==> src/rtl/reg_file_32.sv <==
// 32 x 32-bit register file: two combinational read ports, one write-back port, r0 hard-wired to zero.
// Latency: reads are zero-cycle; a write lands at the next rising edge (same-cycle visible when BYPASS=1); trap lags by one cycle.
// Backpressure: none; every cycle's write-back request is either committed, discarded (r0) or trapped (overflow).
module reg_file_32 #(
    parameter int BYPASS = 1
) (
    input  logic        clk,
    input  logic        rst_n,
    input  logic [4:0]  rs_addr,
    input  logic [4:0]  rt_addr,
    output logic [31:0] rs_data,
    output logic [31:0] rt_data,
    input  logic        reg_write,
    input  logic [4:0]  rd_addr,
    input  logic [31:0] rd_data,
    input  logic        overflow,
    output logic        trap,
    output logic [15:0] wr_count
);

    // Forwarding is a build-time choice; folding it into one bit keeps the read muxes simple.
    localparam logic FWD_EN = (BYPASS != 0);

    // Storage. Entry 0 exists only so the array is naturally indexed; it is
    // cleared by reset, never written, and masked on read regardless.
    logic [31:0] regs [0:31];

    // Write-back classification for the current cycle.
    logic        wr_req;      // write-back requested at all
    logic        wr_suppress; // ALU flagged overflow: drop it and raise trap
    logic        wr_to_zero;  // destination is r0: silently drop
    logic        wr_commit;   // this request will update the array at the edge

    // Read-port forwarding hits.
    logic        rs_fwd;
    logic        rt_fwd;

    // Registered outputs.
    logic        trap_q;
    logic [15:0] wr_count_q;

    // Decide what happens to this cycle's write-back request. Reset blocks the
    // commit so a write coincident with reset is neither stored nor counted.
    always_comb begin
        wr_req      = reg_write;
        wr_suppress = reg_write & overflow;
        wr_to_zero  = (rd_addr == 5'd0);
        wr_commit   = rst_n & wr_req & ~overflow & ~wr_to_zero;
    end

    // Forward only genuine commits, so trapped or r0 writes never leak onto a read port.
    always_comb begin
        rs_fwd = FWD_EN & wr_commit & (rd_addr == rs_addr);
        rt_fwd = FWD_EN & wr_commit & (rd_addr == rt_addr);
    end

    // Register array: clear everything on reset, otherwise take committed writes.
    always_ff @(posedge clk) begin
        if (!rst_n) begin
            for (int i = 0; i < 32; i++) begin
                regs[i] <= 32'h0;
            end
        end else if (wr_commit) begin
            regs[rd_addr] <= rd_data;
        end
    end

    // Trap is the one-cycle-late echo of a suppressed write; consecutive suppressions keep it high.
    always_ff @(posedge clk) begin
        if (!rst_n) begin
            trap_q <= 1'b0;
        end else begin
            trap_q <= wr_suppress;
        end
    end

    // Committed-write counter; 16-bit arithmetic wraps ffff -> 0000 on its own.
    always_ff @(posedge clk) begin
        if (!rst_n) begin
            wr_count_q <= 16'h0000;
        end else if (wr_commit) begin
            wr_count_q <= wr_count_q + 16'd1;
        end
    end

    // Read port A: zero while in reset or for r0, forwarded data on a hit, else the array.
    // Both ports share identical selection logic so equal addresses always agree.
    always_comb begin
        rs_data = regs[rs_addr];
        if (!rst_n || (rs_addr == 5'd0)) begin
            rs_data = 32'h0;
        end else if (rs_fwd) begin
            rs_data = rd_data;
        end
    end

    // Read port B: same selection as port A.
    always_comb begin
        rt_data = regs[rt_addr];
        if (!rst_n || (rt_addr == 5'd0)) begin
            rt_data = 32'h0;
        end else if (rt_fwd) begin
            rt_data = rd_data;
        end
    end

    assign trap     = trap_q;
    assign wr_count = wr_count_q;

endmodule

==> config.mk <==
export PLATFORM = asap7
export DESIGN_NAME = reg_file_32
export DESIGN_NICKNAME = d
export VERILOG_FILES = /design/src/rtl/reg_file_32.sv
export SDC_FILE = /design/constraint.sdc
export NUM_CORES = 2
export LEC_CHECK = 0
export ABC_AREA = 1
export BUFFER_PORTS_ARGS = -buffer_cell BUFx3_ASAP7_75t_R
export CAP_MARGIN = 25
export CORE_ASPECT_RATIO = 0.9
export CORE_MARGIN = 2.5
export CORE_UTILIZATION = 60
export CORNER = BC
export CTS_CLUSTER_DIAMETER = 25
export CTS_CLUSTER_SIZE = 14
export DETAILED_ROUTE_END_ITERATION = 7
export PLACE_DENSITY = 0.88
export SLEW_MARGIN = 20
export SYNTH_ARGS = -nofsm -noshare
export SYNTH_HDL_FRONTEND = slang
export SYNTH_SLANG_ARGS = --single-unit
==> constraint.sdc <==
# times in ps, capacitances in fF
create_clock -name clk -period 436 [get_ports clk]
set_input_delay 43.6 -clock clk [delete_from_list [all_inputs] [get_ports clk]]
set_output_delay 43.6 -clock clk [all_outputs]
set_load 1 [all_outputs]
==> asap7_excerpts/config.mk <==
# Excerpt of asap7/config.mk
# A value set with ?= is a default, which the design's own settings replace.
export DONT_USE_CELLS          = *x1p*_ASAP7* *xp*_ASAP7*
export DONT_USE_CELLS          += SDF* ICG*
export IO_PLACER_H             ?= M4
export IO_PLACER_V             ?= M5
export PLACE_DENSITY ?= 0.60
export MIN_ROUTING_LAYER       ?= M2
export MIN_CLK_ROUTING_LAYER   ?= M4
export MAX_ROUTING_LAYER       ?= M7
==> asap7_excerpts/tech.lef <==
# Excerpt of asap7/lef/asap7_tech_1x_201209.lef
LAYER M1
  TYPE ROUTING ;
  DIRECTION VERTICAL ;
  PITCH 0.036 ;
  WIDTH 0.018 ;
END M1
LAYER M2
  TYPE ROUTING ;
  DIRECTION HORIZONTAL ;
  WIDTH 0.018 ;
  PITCH 0.045 0.036 ;
END M2
LAYER M3
  TYPE ROUTING ;
  DIRECTION VERTICAL ;
  PITCH 0.036 ;
  WIDTH 0.018 ;
END M3
LAYER M4
  TYPE ROUTING ;
  DIRECTION HORIZONTAL ;
  PITCH 0.048 ;
  WIDTH 0.024 ;
END M4
LAYER M5
  TYPE ROUTING ;
  DIRECTION VERTICAL ;
  PITCH 0.048 ;
  WIDTH 0.024 ;
END M5
LAYER M6
  TYPE ROUTING ;
  DIRECTION HORIZONTAL ;
  PITCH 0.064 ;
  WIDTH 0.032 ;
END M6
LAYER M7
  TYPE ROUTING ;
  DIRECTION VERTICAL ;
  PITCH 0.064 ;
  WIDTH 0.032 ;
  TYPE ROUTING ;
  DIRECTION VERTICAL ;
END M7
# Excerpt of asap7/lef/asap7sc7p5t_28_R_1x_220121a.lef
SITE asap7sc7p5t
  CLASS CORE ;
  SIZE 0.054 BY 0.270 ;
END asap7sc7p5t
==> asap7_excerpts/setRC.tcl <==
# Excerpt of asap7/setRC.tcl
# Resistance in kohm and capacitance in fF, per um of wire. Final timing uses extracted values instead.
set_layer_rc -layer M2 -resistance 4.62311E-02 -capacitance 1.84542E-01
set_layer_rc -layer M3 -resistance 3.63251E-02 -capacitance 1.53955E-01
set_layer_rc -layer M4 -resistance 2.03083E-02 -capacitance 1.89434E-01
set_layer_rc -layer M5 -resistance 1.93005E-02 -capacitance 1.71593E-01
set_layer_rc -layer M6 -resistance 1.18619E-02 -capacitance 1.76146E-01
set_layer_rc -layer M7 -resistance 1.25311E-02 -capacitance 1.47030E-01
set_wire_rc -signal -resistance 3.23151E-02 -capacitance 1.73323E-01
set_wire_rc -clock -resistance 5.13971E-02 -capacitance 1.44549E-01
==> asap7_excerpts/cells.lib <==
/* An excerpt, not the whole library; the values are those that the flow read. Cells: for some kinds
   of gate, the type with the most total area after synthesis. Some cells of the worst setup path
   after layout are included. Some of that path's arcs have their delay table, with only the index
   points near the path's slews and loads. Where several tables fit an arc's edges, the slowest sets
   its delay; tables that set no delay on this path are left out. The other tables are samples, cut
   to their first index points. All files have the units and conditions of the first. Other cells,
   attributes and tables are omitted. */
/* asap7/lib/NLDM/asap7sc7p5t_AO_RVT_FF_nldm_211120.lib.gz */
library (asap7sc7p5t_AO_RVT_FF_nldm_211120) {
  delay_model : table_lookup;
  capacitive_load_unit (1,ff);
  leakage_power_unit : "1pW";
  time_unit : "1ps";
  voltage_unit : "1V";
  nom_temperature : 0;
  nom_voltage : 0.77;
  operating_conditions (PVT_0P77V_0C) {
    process : 1;
    temperature : 0;
    voltage : 0.77;
  }
  lu_table_template (delay_template_7x7_x1) {
    variable_1 : input_net_transition;
    variable_2 : total_output_net_capacitance;
  }
  cell (AO21x1_ASAP7_75t_R) {
    area : 0.08748;
    pin (Y) {
      direction : output;
      function : "(A1 * A2) + (B)";
      timing () {
        related_pin : "A1";
        timing_sense : positive_unate;
        timing_type : combinational;
        cell_fall (delay_template_7x7_x1) {
          index_1 ("160, 320");
          index_2 ("1.44, 2.88");
          values ( \
            "40.306, 44.4185", \
            "54.197, 58.655" \
          );
        }
      }
    }
    pin (A1) {
      direction : input;
      capacitance : 0.620008;
      rise_capacitance : 0.620008;
      fall_capacitance : 0.611597;
    }
    pin (A2) {
      direction : input;
      capacitance : 0.634173;
      rise_capacitance : 0.634173;
      fall_capacitance : 0.634001;
    }
    pin (B) {
      direction : input;
      capacitance : 0.634463;
      rise_capacitance : 0.626818;
      fall_capacitance : 0.634463;
    }
  }
  cell (AOI21x1_ASAP7_75t_R) {
    area : 0.11664;
    leakage_power () {
      value : 80.7926;
    }
    pin (Y) {
      direction : output;
      function : "(!A1 * !B) + (!A2 * !B)";
      timing () {
        related_pin : "B";
        timing_sense : negative_unate;
        timing_type : combinational;
        when : "(A1 * !A2)";
        cell_rise (delay_template_7x7_x1) {
          index_1 ("5, 10, 20, 40");
          index_2 ("0.36, 0.72, 1.44");
          values ( \
            "6.58224, 7.57425, 9.47029", \
            "8.05003, 9.04459, 10.9626", \
            "10.1169, 11.4443, 13.8547", \
            "12.9424, 14.6526, 17.8209" \
          );
        }
      }
    }
    pin (A1) {
      direction : input;
      capacitance : 1.23979;
      rise_capacitance : 1.22328;
      fall_capacitance : 1.23979;
    }
    pin (A2) {
      direction : input;
      capacitance : 1.08977;
      rise_capacitance : 1.08884;
      fall_capacitance : 1.08977;
    }
    pin (B) {
      direction : input;
      capacitance : 1.24162;
      rise_capacitance : 1.24162;
      fall_capacitance : 1.23913;
    }
  }
}
/* asap7/lib/NLDM/asap7sc7p5t_INVBUF_RVT_FF_nldm_220122.lib.gz */
library (asap7sc7p5t_INVBUF_RVT_FF_nldm_211120) {
  lu_table_template (delay_template_7x7_x1) {
    variable_1 : input_net_transition;
    variable_2 : total_output_net_capacitance;
  }
  cell (BUFx6f_ASAP7_75t_R) {
    area : 0.1458;
    pin (Y) {
      direction : output;
      function : "A";
      timing () {
        related_pin : "A";
        timing_sense : positive_unate;
        timing_type : combinational;
        cell_fall (delay_template_7x7_x1) {
          index_1 ("40, 80, 160, 320");
          index_2 ("46.08, 92.16, 184.32");
          values ( \
            "39.6808, 57.9089, 94.2168", \
            "46.4456, 64.7215, 101.006", \
            "55.8543, 74.0139, 110.301", \
            "69.7688, 87.9994, 124.265" \
          );
        }
      }
    }
    pin (A) {
      direction : input;
      capacitance : 1.33316;
      rise_capacitance : 1.33316;
      fall_capacitance : 1.32962;
    }
  }
  cell (INVx6_ASAP7_75t_R) {
    area : 0.11664;
    pin (Y) {
      direction : output;
      function : "!A";
      timing () {
        related_pin : "A";
        timing_sense : negative_unate;
        timing_type : combinational;
        cell_fall (delay_template_7x7_x1) {
          index_1 ("40, 80, 160");
          index_2 ("23.04, 46.08, 92.16");
          values ( \
            "21.8546, 32.4098, 50.4768", \
            "28.2616, 42.1394, 63.324", \
            "36.2248, 54.9012, 82.6565" \
          );
        }
      }
    }
    pin (A) {
      direction : input;
      capacitance : 3.86653;
      rise_capacitance : 3.86653;
      fall_capacitance : 3.86425;
    }
  }
}
/* asap7/lib/NLDM/asap7sc7p5t_OA_RVT_FF_nldm_211120.lib.gz */
library (asap7sc7p5t_OA_RVT_FF_nldm_211120) {
  lu_table_template (delay_template_7x7_x1) {
    variable_1 : input_net_transition;
    variable_2 : total_output_net_capacitance;
  }
  power_lut_template (power_template_7x7_x1) {
    variable_1 : input_transition_time;
    variable_2 : total_output_net_capacitance;
  }
  cell (OAI21x1_ASAP7_75t_R) {
    area : 0.11664;
    pin (Y) {
      direction : output;
      function : "(!A1 * !A2) + (!B)";
      timing () {
        related_pin : "A2";
        timing_sense : negative_unate;
        timing_type : combinational;
        cell_fall (delay_template_7x7_x1) {
          index_1 ("20, 40");
          index_2 ("1.44, 2.88");
          values ( \
            "10.1542, 13.3661", \
            "12.3779, 16.1787" \
          );
        }
      }
    }
    pin (A1) {
      direction : input;
      capacitance : 1.23921;
      rise_capacitance : 1.23921;
      fall_capacitance : 1.22492;
    }
    pin (A2) {
      direction : input;
      capacitance : 1.07892;
      rise_capacitance : 1.07761;
      fall_capacitance : 1.07892;
    }
    pin (B) {
      direction : input;
      capacitance : 1.37889;
      rise_capacitance : 1.37827;
      fall_capacitance : 1.37889;
    }
  }
  cell (OAI22x1_ASAP7_75t_R) {
    area : 0.1458;
    leakage_power () {
      value : 120.078;
    }
    pin (Y) {
      direction : output;
      function : "(!A1 * !A2) + (!B1 * !B2)";
      internal_power () {
        related_pin : "B2";
        when : "(!A1 * A2 * !B1)";
        rise_power (power_template_7x7_x1) {
          index_1 ("5, 10, 20");
          index_2 ("0.72, 1.44");
          values ( \
            "0.504092, 0.50543", \
            "0.495454, 0.495867", \
            "0.493895, 0.494897" \
          );
        }
      }
    }
    pin (A1) {
      direction : input;
      capacitance : 1.19764;
      rise_capacitance : 1.18129;
      fall_capacitance : 1.19764;
    }
    pin (A2) {
      direction : input;
      capacitance : 1.33519;
      rise_capacitance : 1.33519;
      fall_capacitance : 1.33423;
    }
    pin (B1) {
      direction : input;
      capacitance : 1.10439;
      rise_capacitance : 1.10301;
      fall_capacitance : 1.10439;
    }
    pin (B2) {
      direction : input;
      capacitance : 1.24926;
      rise_capacitance : 1.24926;
      fall_capacitance : 1.23281;
    }
  }
}
/* asap7/lib/NLDM/asap7sc7p5t_SIMPLE_RVT_FF_nldm_211120.lib.gz */
library (asap7sc7p5t_SIMPLE_RVT_FF_nldm_250407) {
  cell (NAND2x1_ASAP7_75t_R) {
    area : 0.08748;
    cell_leakage_power : 73.0228;
    leakage_power () {
      value : 73.0228;
    }
    pin (Y) {
      direction : output;
      function : "(!A) + (!B)";
    }
    pin (A) {
      direction : input;
      capacitance : 1.07898;
      rise_capacitance : 1.07898;
      fall_capacitance : 1.04531;
    }
    pin (B) {
      direction : input;
      capacitance : 1.08055;
      rise_capacitance : 1.07894;
      fall_capacitance : 1.08055;
    }
  }
}
/* asap7/lib/NLDM/asap7sc7p5t_SEQ_RVT_FF_nldm_220123.lib */
library (asap7sc7p5t_SEQ_RVT_FF_nldm_220123) {
  power_lut_template (passive_power_template_7x1) {
    variable_1 : input_transition_time;
  }
  cell (DFFHQNx1_ASAP7_75t_R) {
    area : 0.2916;
    leakage_power () {
      value : 150.698;
    }
    pin (QN) {
      direction : output;
      function : "IQN";
    }
    pin (CLK) {
      direction : input;
      capacitance : 0.52201;
      rise_capacitance : 0.517449;
      fall_capacitance : 0.52201;
      internal_power () {
        when : "(!D * !QN)";
        fall_power (passive_power_template_7x1) {
          index_1 ("5, 10, 20");
          values ( \
            "0.729938, 0.724046, 0.718802" \
          );
        }
      }
    }
    pin (D) {
      direction : input;
      capacitance : 0.62135;
      rise_capacitance : 0.62135;
      fall_capacitance : 0.619256;
    }
    ff (IQN,IQNN) {
      clocked_on : "CLK";
      next_state : "!D";
    }
  }
}
Cells and area after synthesis, for the excerpt's cell types
- instances and area (library cell ; number ; total area (sq um)):
    DFFHQNx1 ; 1009 ; 294.224
    OAI22x1 ; 931 ; 135.740
    AOI21x1 ; 890 ; 103.810
    OAI21x1 ; 725 ; 84.564
    AO21x1 ; 543 ; 47.502
    NAND2x1 ; 462 ; 40.416
    BUFx6f ; 56 ; 8.165
    other types (30) ; 2063 ; 166.416
    total ; 6679 ; 880.836

Worst setup path after layout, arc by arc
Loads are pin plus wire capacitance. Wire resistance can move a delay away from a plain table lookup.
- path kind: in2out
- input arrival: 43.6 ps
- arcs (library cell ; arc ; transitions ; input wire delay (ps) ; input slew (ps) ; load capacitance (fF) ; arc delay (ps)):
    BUFx10 ; A->Y ; rise->rise ; 0.2 ; 0.6 ; 73.38 ; 21.6
    INVx6 ; A->Y ; rise->fall ; 28.9 ; 104.5 ; 44.83 ; 37.4
    BUFx6f ; A->Y ; fall->fall ; 12.5 ; 83.9 ; 69.20 ; 32.6
    AO21x1 ; A1->Y ; fall->fall ; 91.7 ; 290.1 ; 1.57 ; 52.0
    AOI21x1 ; B->Y ; fall->rise ; 0.2 ; 15.8 ; 1.17 ; 11.8
    OAI21x1 ; A2->Y ; rise->fall ; 0.1 ; 21.0 ; 1.79 ; 11.0
    AOI21x1 ; A1->Y ; fall->rise ; 0.3 ; 22.5 ; 1.18 ; 11.3
    AOI21x1 ; A2->Y ; rise->fall ; 0.1 ; 30.8 ; 2.23 ; 13.1
    AOI21x1 ; A2->Y ; fall->rise ; 0.5 ; 23.8 ; 3.26 ; 18.0
    BUFx3 ; A->Y ; rise->rise ; 1.6 ; 26.8 ; 1.56 ; 17.1
- data arrival time: 405.7 ps
- required time: 392.4 ps
- slack: -13.3 ps

==> impl_results.md <==
* Post-Synthesis Cells at 6679
* Port bufs at ~130
* TritonCTS Buffers at 82
* Root buffer cell: BUFx8
* Worst-skew pair later-pin latency at 85 ps
* Via density at 10.1
* Dpl hpwl at between 15 and 20 mm
* Cell Rows at 133
* Total number of vias at approximately 70000
* Synth warn at 1
* CTS Sinks at ~1000
* Max Root-Sink Buffers at 3
* Top Layer Used: M7
* Area delta synth->final at 2.75%
* Skew final at 3.36 ps
* Crit path from: rt_addr[0]
* Reg-to-reg startpoint: wr_count[0]
* Routed wl M3 at roughly 13 mm
* Syn_nets at 6730
* Leading register cell type out of synthesis: DFFHQNx1
* Fin crit period at 449 ps
* Max H-tree Level at 3
* Sequential fraction of the synthesis area at between 30% and 40%
* Max-slew violation count at 0
* CP Launch Type: primary input
* Gr usage total at ~17%
* CP arrival at 406 ps
* Reg area at between 200 and 300 um2
* CTS tree: built
* Chip height at approximately 41 um
* Die width at 45.4 um
* Post-CTS Setup Inserts at 0
* Hold Crit Class: primary input to flip-flop
* Area of the multi-input gates at slightly below 500 um2
* # DRC at 0
* Clock-pin slew on the worst setup and hold paths at 12 ps
* Async SR Flop Fraction at 0%
* Floorplan core area at around 0.0014 mm2
* Initial core utilization at 60.8%
* Ratio of cells with drive above 1 in the final layout at 13.2%
* Die ar. at 0.00188 mm2
* Avg Cell Area, Syn at 0.132 um2
* Io pins at 132
* Synth area leaders: DFFHQNx1 33%, OAI22x1 15%, AOI21x1 12%
* Ant. Diodes at 0
* Crit Path Category: primary input to output port
* Drt wl/cell at 4.11 um
* Slew margin rel. at 6.93%
* Number of fill cells at approximately 6600
* Required arrival time at the worst endpoint at between 300 and 400 ps
* CP max FO at 64
* Worst VDD drop at 4380 uV
* Most frequent cell after synthesis: DFFHQNx1
* Final WL at between 20 and 30 mm
* Post-route setup TNS at -17.1 ps
* Vias in the first global route at 60700
* Netlist Area Pre-Place at 881 um2
* Global-route wire length before repair at 39.6 mm
* Post-synth top area share at around 33%
* Initial DRC count at 1586
* Tcrit/Tclk final at 103%
* DR WL M4 at 6.49 mm
* Hold Fails Final Rpt at 0
* Synth cell types at 37
* Slew @ Worst Pin at around 300 ps
* Antenna Violating Nets Remaining at 0
* # setup viols final at 2
* Pin count of the biggest net entering global routing at ~130
* Failing checks: negative setup slack
* Cell taking the most area after synthesis: DFFHQNx1
* Power per standard cell area at 8820 mW/mm2
* Gr ovfl total at 0
* Status: finished with violations
* RSZ-0062 raised after global routing: false
* Crit path capture type: output port
* Drt pass-1 iters at 5
* Flops & latches, synth at between 1000 and 1500
* Final core utilization at 62.5%
* Wire length on M2 at 7.08 mm
* Pleak at 510 nW
* Final nets at around 6600
* Routability cong. at 0.630
* Cts repair resizes at 0
* Hold path start: rd_data[27]
* Fmax achieved at 2230 MHz
* Max-cap violation count at 0
* Commonest cells post-synth: 1009 x DFFHQNx1, 931 x OAI22x1, 890 x AOI21x1
* Setup slack after layout at -13.3 ps
==> sequential cells by signal, summed over array words and instances, names as in the netlist <==
signal	cells
wr_count	16
trap	1
regs	992
==> layout by cell type (no fill, tap or decap), types with 3 or more instances in the layout <==
cell / count
BUFx8: 9
INVx3: 3
NOR2x2: 8
OR2x2: 9
INVx1: 656
DFFHQNx1: 1009
AOI21x1: 890
NAND2x1: 447
BUFx2: 98
AOI22x1: 198
BUFx3: 307
INVx6: 3
OAI22x1: 931
AND2x4: 3
INVx2: 5
NAND2x2: 52
BUFx16f: 77
AND2x2: 50
AND3x1: 23
XOR2x2: 5
AO221x1: 21
XNOR2x2: 5
OA21x2: 137
AO21x1: 543
OAI21x1: 725
NOR3x1: 18
BUFx6f: 76
NOR2x1: 206
==> report_power, final <==
part	leakage (nW)	internal [mW]	switching, mW
clock network	27.2	1.71	1.39
logic	316	0.411	0.934
registers	166	3.52	0.0176
total	510	5.65	2.34
==> area by class of cell <==
type	instances	share of cell area (%)
well taps	333	1.07
inverters	669	3.28
clock buffers	86	2.88
repair buffers	486	5.13
multi-input cells	4284	54.9
flip-flops and latches	1009	32.5
clock inverters	5	0.187
==> logic make-up (layout without fill, tap and decap cells) <==
| group | count (synthesis) | count (layout) | synth area share [%] |
|---|---|---|---|
| buffers and inverters | 1386 | 1246 | 10.3 |
| flip-flops | 1009 | 1009 | 33.4 |
| AND/OR/NAND/NOR | 827 | 827 | 8.71 |
| AO/OA/AOI/OAI | 3447 | 3447 | 47.4 |
| XOR/XNOR | 10 | 10 | 0.182 |
==> stage by stage <==
stage | cells | hold slack [ps] | cell area [um2] | setup WS [ps] | total power, mW
after floorplan | 6679 | 33.4 | 881 | 184 | 4.71
after global placement | 6683 | 34.1 | 870 | 52.2 | 4.92
after detailed placement | 6684 | 34.4 | 870 | 53.5 | 4.93
after CTS | 6872 | 0.265 | 905 | 53.8 | 7.91
after global routing | 6872 | 3.27 | 905 | 21.0 | 8.06
final | 6872 | 7.58 | 905 | -13.3 | 7.99
==> worst max-delay path: stages <==
cell and delay, ps:
BUFx10 22, INVx6 37, BUFx6f 33, AO21x1 52
AOI21x1 12, OAI21x1 11, AOI21x1 11, AOI21x1 13
AOI21x1 18, BUFx3 17
==> layer usage <==
| layer | GRT usage [%] | up-vias |
|---|---|---|
| M6 | 0.179 | 14 |
| M3 | 33.9 | 8511 |
| M4 | 9.20 | 1251 |
| M5 | 6.06 | 66 |
| M1 | - | 23000 |
| M2 | 36.2 | 36800 |
| M7 | 0.109 | - |
==> what timing repair did <==
action,in CTS,in global routing
endpoints found under the setup margin,0,0
hold buffers,97,0
hold endpoints to repair,131,0
==> final timing paths <==
kind                       end  slack [ps]  cells past startpoint
setup / recovery   rt_data[10]         -13                     10
hold / removal    regs[16][27]           8                      5
setup reg to reg  wr_count[13]         262                      7
hold reg to reg    regs[12][4]          34                      1
Power figures use the tool's default switching activity.
